## src/rtl/scan_sequencer_4bit.sv

```systemverilog
// 4-bit select-code sequencer for the 4x16 line decoder: prescaled up/down scan, single sweep or hold.
// Optional SCAN_SKIP_MASK_EN adds i_skip_mask to exclude positions from the scan.
module scan_sequencer_4bit #(
   parameter int unsigned PRESCALE = 4
) (
   input  logic        i_clk,
   input  logic        i_rst,
   input  logic        i_start,
   input  logic        i_single,
   input  logic        i_stop,
   input  logic        i_dir,
   input  logic        i_load,
   input  logic [3:0]  i_load_val,
`ifdef SCAN_SKIP_MASK_EN
   input  logic [15:0] i_skip_mask,
`endif
   output logic [3:0]  o_sel,
   output logic        o_busy,
   output logic        o_wrap,
   output logic        o_done
);

   typedef enum logic [1:0] {
      IDLE  = 2'd0,
      RUN   = 2'd1,
      SWEEP = 2'd2
   } state_t;

   localparam logic [7:0] CNT_LAST = 8'(PRESCALE - 1);

   state_t     r_state;
   logic [7:0] r_cnt;
   logic [3:0] r_sel;
   logic       r_busy;
   logic       r_wrap;
   logic       r_done;

   logic [3:0] w_next;
   logic       w_cross;
   logic       w_valid;
   logic       w_step_due;

   assign w_step_due = (r_cnt == CNT_LAST);

`ifdef SCAN_SKIP_MASK_EN
   logic [5:0] w_sum;

   // Search up to a full lap for the next unmasked position; landing back on
   // the current position after a lap still counts as crossing the boundary.
   always_comb begin
      w_next  = r_sel;
      w_cross = 1'b0;
      w_valid = 1'b0;
      w_sum   = '0;
      for (int unsigned k = 1; k <= 16; k++) begin
         if (!w_valid) begin
            if (!i_dir)
               w_sum = 6'(r_sel) + 6'(k);
            else
               w_sum = 6'(r_sel) + 6'd16 - 6'(k);
            if (!i_skip_mask[w_sum[3:0]]) begin
               w_valid = 1'b1;
               w_next  = w_sum[3:0];
               w_cross = i_dir ? (6'(k) > 6'(r_sel)) : (w_sum > 6'd15);
            end
         end
      end
   end
`else
   always_comb begin
      w_valid = 1'b1;
      w_next  = i_dir ? (r_sel - 4'd1) : (r_sel + 4'd1);
      w_cross = i_dir ? (r_sel == 4'd0) : (r_sel == 4'd15);
   end
`endif

   always_ff @(posedge i_clk) begin
      if (i_rst) begin
         r_state <= IDLE;
         r_cnt   <= '0;
         r_sel   <= '0;
         r_busy  <= 1'b0;
         r_wrap  <= 1'b0;
         r_done  <= 1'b0;
      end else begin
         r_wrap <= 1'b0;
         r_done <= 1'b0;
         if (i_load) begin
            r_sel <= i_load_val;
            r_cnt <= '0;
            if (i_stop) begin
               r_state <= IDLE;
               r_busy  <= 1'b0;
            end
         end else if (i_stop) begin
            r_state <= IDLE;
            r_busy  <= 1'b0;
            r_cnt   <= '0;
         end else begin
            case (r_state)
               IDLE: begin
                  r_cnt <= '0;
                  if (i_start) begin
                     r_state <= RUN;
                     r_busy  <= 1'b1;
                  end else if (i_single) begin
                     r_state <= SWEEP;
                     r_busy  <= 1'b1;
                  end
               end
               RUN, SWEEP: begin
                  if (w_step_due) begin
                     r_cnt <= '0;
                     if (w_valid) begin
                        r_sel  <= w_next;
                        r_wrap <= w_cross;
                        if (r_state == SWEEP && w_cross) begin
                           r_state <= IDLE;
                           r_busy  <= 1'b0;
                           r_done  <= 1'b1;
                        end
                     end
                  end else begin
                     r_cnt <= r_cnt + 8'd1;
                  end
               end
               default: begin
                  r_state <= IDLE;
                  r_busy  <= 1'b0;
                  r_cnt   <= '0;
               end
            endcase
         end
      end
   end

   assign o_sel  = r_sel;
   assign o_busy = r_busy;
   assign o_wrap = r_wrap;
   assign o_done = r_done;

endmodule
```

## config.mk

```make
export PLATFORM = ihp-sg13g2
export DESIGN_NAME = scan_sequencer_4bit
export DESIGN_NICKNAME = d
export VERILOG_FILES = /design/src/rtl/scan_sequencer_4bit.sv
export SDC_FILE = /design/constraint.sdc
export NUM_CORES = 1
export LEC_CHECK = 0
export BUFFER_PORTS_ARGS = -buffer_cell sg13g2_buf_1
export CAP_MARGIN = 0
export CORE_AREA = 18 18 81 84
export DETAILED_ROUTE_END_ITERATION = 8
export DIE_AREA = 0 0 99 102
export GPL_TIMING_DRIVEN = 0
export HOLD_SLACK_MARGIN = 0.15
export PLACE_DENSITY = 0.78
export SLEW_MARGIN = 5
export SYNTH_ARGS = -nofsm -noshare
export SYNTH_HDL_FRONTEND = slang
export SYNTH_SLANG_ARGS = --single-unit
```

## constraint.sdc

```tcl
create_clock -name i_clk -period 0.96 [get_ports i_clk]
set_input_delay 0.048 -clock i_clk [delete_from_list [all_inputs] [get_ports i_clk]]
set_output_delay 0.048 -clock i_clk [all_outputs]
set_load 0.02 [all_outputs]
```

==> out/qor.yml, run 1 <==
drt_iter0_drc: 49
reg2reg_slack_ns: -0.03
hold_viol: 0
die_area_um2: 10100
cts_made_buffers: 5
nets: 175
cts_buffer_depth: 2
final_cells: 165
io_buffers: 17
pin_count: 18
viasPerCell: 5.15
r2r-end: "r_state[1]$_SDFFE_PP0P_"
die_h_um: 102
worstMarginPinSlew_ns: 0.160
setup-violations-final: 3
cts-root-buf: "buf_2"
max_freq_mhz: 1010
ys_ff_latch: 17
end_kind: "flip-flop"
metal2_length_mm: 1.88
yosysSeqAreaShare_pct: 48.2
multi_input_area_um2: 846
routed_wl_mm: 3.09
hpwl_mm: 2.35
metal4_length_um: 87
ant_nets: 0
synth_area_per_cell_um2: 16.8
num_antenna_cells: 0
yosysUniqueCellTypes: 29
design.core.area_um2: 4010
start_util_pct: 43.1
firstDrtPassIters: 4
clk_pin_slew_worst_paths_ns: 0.05
cp-start-kind: "flip-flop"
clkLatencyLatePin_ns: 0.19
r2r_cells: 5
grt_start_max_net_pins: 9
wl_per_cell_um: 18.7
area_growth_pct: 31.7
outcome: "complete, but fails checks"
drc: 0
failed_checks: "setup timing"
power_density_nw_per_um2: 602
fin_setup_tns_ns: -0.0814
min-delay-path-class: "input pin to flip-flop"
die-width_um: 99
drive_gt1_share_pct: 15.2
reg2reg_from: "r_cnt[4]$_SDFF_PP0_"
period_share_pct: 103
setup_ws_ns: -0.0335
cts.sinks: 17
yosysWarnings: 1
cp_max_fo: 5
grt_first_pass_wirelength_mm: 5.16
regArea_um2: 849
irDropWorstVdd_uv: 3770
slew_headroom_pct: 93.6
rsz0062_at_grt: "yes"
grt.overflow.total: 0
place_inst: 137
final-max-slew-violation-count: 0
whs_ns: 0.164
synth_cells: 103
fp-row-count: 17
min_period_ns: 0.993
wl_metal3_mm: 1.11
hold_end: "r_state[0]$_SDFFE_PP0P_"
n_tap_cell: 0
drv_fanout: 0
grt_usage_pct: 4.82
arrival_ns: 1.07
hold_depth: 3
min-delay-start: "i_stop"
antenna_found_initial: 0
grt_pass1_vias: 832
cap_violations: 0
cts_tree: "built"
gp_congestion: 0.474
p_leak_nw: 114
skew_ns: 0.00637
fillCellCount: 243
worstPathRequired_ns: 1.03
path_class: "flip-flop to flip-flop"
h-tree-depth: 2
vias: 849
synth_area_um2: 1730
## stage by stage
stage	worst slack (ns)	instance area (µm²)	util, %	power, W
global route	-0.0866	2280	56.8	0.00143
floorplan	0.0197	1850	-	0.00106
CTS	-0.0424	2220	55.3	0.00138
detailed placement	-0.0762	1980	49.5	0.00109
finish	-0.0335	2280	56.8	0.00137
global placement	-0.0843	1980	49.3	0.00108
## how the worst max path moves through the flow
| stage | start | end | slack [ns] | cells past startpoint |
|---|---|---|---|---|
| CTS | r_cnt[4]$_SDFF_PP0_ | r_state[1]$_SDFFE_PP0P_ | -0.04 | 5 |
| detailed placement | r_cnt[3]$_SDFF_PP0_ | r_state[1]$_SDFFE_PP0P_ | -0.08 | 5 |
| global placement | r_cnt[3]$_SDFF_PP0_ | r_state[1]$_SDFFE_PP0P_ | -0.08 | 5 |
| global route | r_cnt[5]$_SDFF_PP0_ | r_state[1]$_SDFFE_PP0P_ | -0.09 | 5 |
| floorplan | o_sel[2]$_SDFFE_PP0P_ | r_state[1]$_SDFFE_PP0P_ | 0.02 | 5 |
| finish | r_cnt[4]$_SDFF_PP0_ | r_state[1]$_SDFFE_PP0P_ | -0.03 | 5 |
## layout make-up
cell class                      instances  share of cell area (%)
Sequential cell                        17                    37.3
Buffer                                  1                    1.04
Timing Repair Buffer                   38                    15.0
Tie cell                               17                    5.42
Inverter                                6                    1.43
Clock inverter                          3                   0.717
Multi-Input combinational cell         78                    37.1
Clock buffer                            5                    1.99
## state kept, by name, indices dropped and copies added (netlist names)
signal / count
r_cnt: 8
o_sel: 4
r_state: 2
o_busy: 1
o_done: 1
o_wrap: 1
## routing by layer
| layer | vias to the layer above | GRT usage [%] | share of wire, % |
|---|---|---|---|
| Metal3 | 33 | 6.17 | 36 |
| Metal2 | 345 | 13.9 | 61 |
| Metal4 | 4 | 0 | 2.8 |
| Metal5 | - | 0 | 0.42 |
| Metal1 | 467 | - | - |
## kinds of logic (layout without fill, tap and decap cells)
family | Yosys count | in the layout | synth area share, %
flops | 17 | 17 | 48.2
simple gates | 54 | 54 | 29.4
xor+xnor | 10 | 10 | 8.39
buf+inv | 7 | 53 | 3.25
other cells | 1 | 17 | 0.420
mux | 5 | 5 | 5.25
compound gates | 9 | 9 | 5.14
## worst max-delay path, cell delays in order (launching register included)
cell      delay (ns)
dfrbpq_1        0.19
nor4_2          0.14
and3_2          0.19
o21ai_1         0.09
a21oi_2         0.10
mux2_1          0.17
## cells in the final DEF (no fill, tap or decap), drive strengths merged, types with 2 or more instances in the layout
cell type / Yosys / layout
or3: 3 / 3
nand3: 6 / 6
dlygate4sd3: 0 / 7
dfrbpq: 17 / 17
xnor2: 5 / 5
nand2: 5 / 5
nor2b: 3 / 3
and2: 3 / 3
nor4: 2 / 2
buf: 1 / 37
tiehi: 1 / 17
nor2: 16 / 16
mux2: 5 / 5
a21oi: 3 / 3
and3: 3 / 3
o21ai: 5 / 5
nor3: 5 / 5
or2: 3 / 3
inv: 6 / 9
nand3b: 2 / 2
xor2: 5 / 5
## where the power goes
part / total (W) / internal, W / switching [W]
Sequential: 0.000983 / 0.000973 / 0.0000108
Combinational: 0.000116 / 0.0000577 / 0.0000583
Clock: 0.000272 / 0.000113 / 0.000159
## repair_timing
item	CTS	global route
resized for setup	7	4
setup buffers	6	7
hold endpoints to repair	7	0
pin swaps	5	9
cloned	0	0
endpoints found under the setup margin	7	14
hold buffers	7	0
## Yosys cell counts, drive strengths merged
master | count | area (µm²)
dfrbpq | 17 | 833
nor2 | 16 | 120
inv | 6 | 32.7
nand3 | 6 | 54.4
mux2 | 5 | 90.7
nand2 | 5 | 36.3
nor3 | 5 | 45.4
o21ai | 5 | 45.4
xnor2 | 5 | 72.6
xor2 | 5 | 72.6
a21oi | 3 | 32.7
and2 | 3 | 27.2
and3 | 3 | 38.1
nor2b | 3 | 27.2
or2 | 3 | 29.0
or3 | 3 | 38.1
nand3b | 2 | 25.4
nor4 | 2 | 32.7
a22oi | 1 | 10.8
buf | 1 | 23.6
nand2b | 1 | 9.07
nand4 | 1 | 10.9
or4 | 1 | 14.5
tiehi | 1 | 7.26
(Power assumes the default switching activity.)
==> inputs of run 2 (changes only) <==
--- a/config.mk
+++ b/config.mk
@@ -13,6 +13,7 @@
 export GPL_TIMING_DRIVEN = 0
 export HOLD_SLACK_MARGIN = 0.15
 export PLACE_DENSITY = 0.78
+export SKIP_LAST_GASP = 1
 export SLEW_MARGIN = 5
 export SYNTH_ARGS = -nofsm -noshare
 export SYNTH_HDL_FRONTEND = slang
==> run 2 against run 1 <==
Sequential share of layout area unchanged. Clock skew barely moved. Utilization is the same. Die area stayed put. Critical path type unchanged. Count of clock-buffer cells in the layout is the same. Combinational power about the same. The flow still finishes with violations (setup timing).
==> out/qor.yml, run 2 (synthesis results as in run 1) <==
ant_nets: 0  # unchanged
reg2reg_from: "r_cnt[4]$_SDFF_PP0_"
arrival_ns: 1.07  # about the same
irDropWorstVdd_uv: 3770  # unchanged
io_buffers: 17  # unchanged
skew_ns: 0.00637  # -0.0000000200 ns
min_period_ns: 0.994  # +0.0000502 ns
pin_count: 18  # unchanged
drt_iter0_drc: 44  # -10%
power_density_nw_per_um2: 602  # unchanged
grt.overflow.total: 0  # unchanged
cp-start-kind: "flip-flop"
fp-row-count: 17  # unchanged
grt_pass1_vias: 832  # unchanged
largest_reg_flops: 8  # unchanged
num_antenna_cells: 0  # unchanged
failed_checks: "setup timing"
rsz0062_at_grt: "yes"
area_growth_pct: 31.7  # unchanged
die_h_um: 102  # unchanged
hold_end: "r_state[0]$_SDFFE_PP0P_"
gp_congestion: 0.474  # unchanged
cts_tree: "built"
layout_commonest_cell: "buf_1"
setup_ws_ns: -0.0335  # -0.0000502 ns
drive_gt1_share_pct: 15.2  # unchanged
cp_max_fo: 5  # unchanged
min-delay-start: "i_stop"
cts_buffer_depth: 2  # unchanged
setup-violations-final: 3  # unchanged
final-max-slew-violation-count: 0  # unchanged
routed_wl_mm: 3.09  # about the same
end_kind: "flip-flop"
whs_ns: 0.164  # +0.00000100 ns
hold_depth: 3  # unchanged
cap_violations: 0  # unchanged
path_class: "flip-flop to flip-flop"
hold_viol: 0  # unchanged
die_area_um2: 10100  # unchanged
period_share_pct: 103  # about the same
drv_fanout: 0  # unchanged
n_tap_cell: 0  # unchanged
die-width_um: 99  # unchanged
p_leak_nw: 114  # unchanged
fin_setup_tns_ns: -0.0815  # -0.000151 ns
place_inst: 137  # unchanged
layout_common_cells: "buf_1, tiehi, nor2_1, inv_1, dfrbpq_2"
slew_headroom_pct: 93.8  # +0.17 points
r2r_cells: 5  # unchanged
nets: 175  # unchanged
r2r-end: "r_state[1]$_SDFFE_PP0P_"
viasPerCell: 5.14  # -0.12%
clkLatencyLatePin_ns: 0.19  # about the same
cts.sinks: 17  # unchanged
vias: 848  # -0.12%
wl_per_cell_um: 18.7  # about the same
grt_first_pass_wirelength_mm: 5.16  # unchanged
h-tree-depth: 2  # unchanged
antenna_found_initial: 0  # unchanged
final_cells: 165  # unchanged
cts_made_buffers: 5  # unchanged
drc: 0  # unchanged
grt_usage_pct: 4.82  # unchanged
grt_start_max_net_pins: 9  # unchanged
reg2reg_slack_ns: -0.03  # about the same
outcome: "complete, but fails checks"
top_register: "r_cnt"
firstDrtPassIters: 4  # unchanged
cts-root-buf: "buf_2"
start_util_pct: 43.1  # unchanged
design.core.area_um2: 4010  # unchanged
min-delay-path-class: "input pin to flip-flop"
worstPathRequired_ns: 1.03  # about the same
worstMarginPinSlew_ns: 0.156  # -0.00420 ns
max_freq_mhz: 1010  # about the same
hpwl_mm: 2.35  # unchanged
clk_pin_slew_worst_paths_ns: 0.05  # about the same
[run 2: cell counts in the layout (fill, tap and decap cells not counted)]
Identical to the previous run, type by type.
[run 2: how the worst max path moves through the flow]
| stage | slack (ns) | cells after the start | to | startpoint |
|---|---|---|---|---|
| finish | -0.03 | 5 | r_state[1]$_SDFFE_PP0P_ | r_cnt[4]$_SDFF_PP0_ |
| CTS | -0.04 | 5 | r_state[1]$_SDFFE_PP0P_ | r_cnt[4]$_SDFF_PP0_ |
| global route | -0.09 | 5 | r_state[1]$_SDFFE_PP0P_ | r_cnt[5]$_SDFF_PP0_ |
| global placement | -0.08 | 5 | r_state[1]$_SDFFE_PP0P_ | r_cnt[3]$_SDFF_PP0_ |
| floorplan | 0.02 | 5 | r_state[1]$_SDFFE_PP0P_ | o_sel[2]$_SDFFE_PP0P_ |
| detailed placement | -0.08 | 5 | r_state[1]$_SDFFE_PP0P_ | r_cnt[3]$_SDFF_PP0_ |
[run 2: final cells by class]
| type | instances | area, µm² |
|---|---|---|
| Fill cell | 243 | 1730 |
| Sequential cell | 17 | 849 |
| Multi-Input combinational cell | 78 | 846 |
| Timing Repair Buffer | 38 | 341 |
| Tie cell | 17 | 123 |
| Clock buffer | 5 | 45.4 |
| Inverter | 6 | 32.7 |
| Buffer | 1 | 23.6 |
| Clock inverter | 3 | 16.3 |
[run 2: worst max-delay path, stage by stage (launching register included)]
cell,delay [ns]
dfrbpq_1,0.19
nor4_2,0.14
and3_2,0.19
o21ai_1,0.09
a21oi_2,0.10
mux2_1,0.17
[run 2: metal layers]
layer	track usage (%)	vias up	wire length [µm]	part of all wire, %
Metal1	-	467	-	-
Metal2	13.9	344	1880	61
Metal3	6.17	33	1110	36
Metal4	0	4	87	2.8
Metal5	0	-	13	0.42
[run 2: report_power, final]
group | total, W | internal (W) | switching (W)
Sequential | 0.000983 | 0.000973 | 0.0000108
Combinational | 0.000116 | 0.0000577 | 0.0000583
Clock | 0.000272 | 0.000113 | 0.000159
Total | 0.00137 | 0.00114 | 0.000228
[run 2: metrics by stage]
stage	instance area (µm²)	setup WS, ns	utilization, %	power (W)
detailed placement	1980	-0.0762	49.5	0.00109
global placement	1980	-0.0843	49.3	0.00108
finish	2280	-0.0335	56.8	0.00137
CTS	2220	-0.0425	55.3	0.00138
global route	2280	-0.0866	56.8	0.00143
floorplan	1850	0.0197	-	0.00106
[run 2: what timing repair did]
| item | in CTS | in global routing |
|---|---|---|
| cloned | 0 | 0 |
| pin swaps | 4 | 8 |
| resized for setup | 6 | 5 |
| endpoints found under the setup margin | 7 | 14 |
| hold endpoints to repair | 7 | 0 |
| setup buffers | 6 | 7 |
| hold buffers | 7 | 0 |
==> inputs of run 3 (changes only) <==
--- a/config.mk
+++ b/config.mk
@@ -7,12 +7,12 @@
 export LEC_CHECK = 0
 export BUFFER_PORTS_ARGS = -buffer_cell sg13g2_buf_1
 export CAP_MARGIN = 0
-export CORE_AREA = 18 18 81 84
+export CORE_MARGIN = 18
+export CORE_UTILIZATION = 39
 export DETAILED_ROUTE_END_ITERATION = 8
-export DIE_AREA = 0 0 99 102
 export GPL_TIMING_DRIVEN = 0
 export HOLD_SLACK_MARGIN = 0.15
-export PLACE_DENSITY = 0.78
+export PLACE_DENSITY = 0.71
 export SKIP_LAST_GASP = 1
 export SLEW_MARGIN = 5
 export SYNTH_ARGS = -nofsm -noshare
==> run 3 against run 2 <==
The flow still finishes with violations (setup timing). Via count is 4.0% lower. Register-to-register slack hardly changed. Final cell count is 2.4% lower. Global-route usage is 0.14 points lower. Sequential share of layout area hardly changed. Sequential power hardly changed. Wire length is 0.29% lower. Setup slack worse by 0.0072 ns. Highest routed layer is now Metal4.
==> out/qor.yml, run 3 (synthesis results as in run 1) <==
outcome: "complete, but fails checks"
failed_checks: "setup timing"
wl_per_cell_um: 19.1  # +2.2%
die_area_um2: 10500  # +4.2%
num_antenna_cells: 0  # unchanged
grt_pass1_vias: 861  # +3.5%
min_period_ns: 1.00  # +0.00722 ns
layout_common_cells: "buf_1, tiehi, nor2_1, dfrbpq_1, inv_1"
skew_ns: 0.00831  # +0.00194 ns
hold_depth: 3  # unchanged
power_density_nw_per_um2: 609  # +1.2%
viasPerCell: 5.06  # -1.6%
setup-violations-final: 5  # +2
clkLatencyLatePin_ns: 0.19  # about the same
drive_gt1_share_pct: 14.3  # -0.87 points
area_growth_pct: 30.7
slew_headroom_pct: 93.0  # -0.77 points
whs_ns: 0.187  # +0.0239 ns
drv_fanout: 0  # unchanged
place_ws_ns: -0.0994  # -0.0232 ns
final_cells: 161  # -2.4%
cts_made_buffers: 5  # unchanged
largest_reg_flops: 8  # unchanged
max_stage_delay_ns: 0.20  # about the same
worstMarginPinSlew_ns: 0.175  # +0.0193 ns
layout_commonest_cell: "buf_1"
firstDrtPassIters: 4  # unchanged
hpwl_mm: 2.25  # -4.2%
start_util_pct: 40.6  # -2.5 points
design.core.area_um2: 4260  # +6.2%
die-width_um: 103  # +3.6%
cts.sinks: 17  # unchanged
fp-row-count: 17  # unchanged
grt_first_pass_wirelength_mm: 5.26  # +2.0%
r2r_cells: 6  # +1
r2r-end: "o_sel[2]$_SDFFE_PP0P_"
final-max-slew-violation-count: 0  # unchanged
irDropWorstVdd_uv: 3920  # +3.9%
grt_usage_pct: 4.68  # -0.14 points
nets: 171  # -2.3%
cp-start-kind: "flip-flop"
min-delay-path-class: "input pin to flip-flop"
worstPathRequired_ns: 1.04  # about the same
grt.overflow.total: 0  # unchanged
n_tap_cell: 0  # unchanged
top_register: "r_cnt"
pin_count: 18  # unchanged
h-tree-depth: 2  # unchanged
path_class: "flip-flop to flip-flop"
rsz0062_at_grt: "yes"
period_share_pct: 104  # +0.75 points
p_leak_nw: 132  # +16%
hold_end: "o_sel[0]$_SDFFE_PP0P_"
clk_pin_slew_worst_paths_ns: 0.06  # about the same
grt_start_max_net_pins: 9  # unchanged
io_buffers: 17  # unchanged
cp_max_fo: 5  # unchanged
cts_tree: "built"
drt_iter0_drc: 16  # -64%
setup_ws_ns: -0.0407  # -0.00722 ns
arrival_ns: 1.08  # about the same
place_inst: 137  # unchanged
fin_setup_tns_ns: -0.0993  # -0.0177 ns
die_h_um: 103  # +0.57%
end_kind: "flip-flop"
hold_viol: 0  # unchanged
min-delay-start: "i_load"
fillCellCount: 260  # +7.0%
drc: 0  # unchanged
reg2reg_slack_ns: -0.04  # about the same
crit_chain: "nor4_2 -> and3_2 -> buf_2 -> nand3_1 -> mux2_1 -> o21ai_1"
ant_nets: 0  # unchanged
routed_wl_mm: 3.08  # -0.29%
cp_slowest_cell: "dfrbpq_2"
regArea_um2: 844  # -0.64%
antenna_found_initial: 0  # unchanged
gp_congestion: 0.490  # +3.4%
cap_violations: 0  # unchanged
cts_buffer_depth: 2  # unchanged
multi_input_area_um2: 847  # +0.21%
cts-root-buf: "buf_2"
p_total_w: 0.00138  # +0.44%
max_freq_mhz: 999  # -0.72%
vias: 814  # -4.0%
reg2reg_from: "r_cnt[5]$_SDFF_PP0_"
[run 3: how the worst max path moves through the flow]
stage,start,endpoint,cells after the start
finish,r_cnt[5]$_SDFF_PP0_,o_sel[2]$_SDFFE_PP0P_,6
global route,r_cnt[5]$_SDFF_PP0_,r_state[1]$_SDFFE_PP0P_,5
CTS,r_cnt[5]$_SDFF_PP0_,r_state[1]$_SDFFE_PP0P_,5
detailed placement,r_cnt[5]$_SDFF_PP0_,r_state[1]$_SDFFE_PP0P_,5
global placement,r_cnt[3]$_SDFF_PP0_,r_state[1]$_SDFFE_PP0P_,5
floorplan,o_sel[2]$_SDFFE_PP0P_,r_state[1]$_SDFFE_PP0P_,5
[run 3: final cells by class]
type	instances	area share, %
tie cells	17	5.46
inverters	6	1.44
clock buffers	5	2.01
multi-input cells	78	37.5
flip-flops and latches	17	37.3
clock inverters	3	0.722
plain buffers	1	1.04
repair buffers	34	14.5
[run 3: through the flow]
step / cell area [µm²] / utilization, %
3_3_place_gp: 1980 / 46.4
4_1_cts: 2250 / 52.8
2_1_floorplan: 1850 / -
6_report: 2260 / 53.1
3_5_place_dp: 1980 / 46.6
5_1_grt: 2260 / 53.1
[run 3: report_power, final]
group / switching (W) / internal (W)
sequential: 0.0000104 / 0.000970
clock: 0.000167 / 0.000113
combinational: 0.0000570 / 0.0000591
total: 0.000235 / 0.00114
[run 3: routing by layer]
layer / wire length, µm / vias up / global-route usage [%] / share of wire, %
Metal1: - / 460 / - / -
Metal5: 0 / - / 0 / 0
Metal3: 1230 / 9 / 6.51 / 40
Metal2: 1800 / 345 / 13.1 / 58
Metal4: 44 / 0 / 0 / 1.4
[run 3: timing repair]
action | in CTS | in global routing
hold endpoints to repair | 7 | 0
gates cloned | 0 | 0
setup buffers | 7 | 1
pin swaps | 5 | 2
gates resized for setup | 6 | 2
setup endpoints to repair | 11 | 14
hold buffers | 8 | 0
[run 3: worst max-delay path, delay by kind of cell (launching register included)]
family | cells | cell delay, ns
compound gates | 1 | 0.04
buf+inv | 1 | 0.10
flops | 1 | 0.20
mux | 1 | 0.15
simple gates | 3 | 0.41
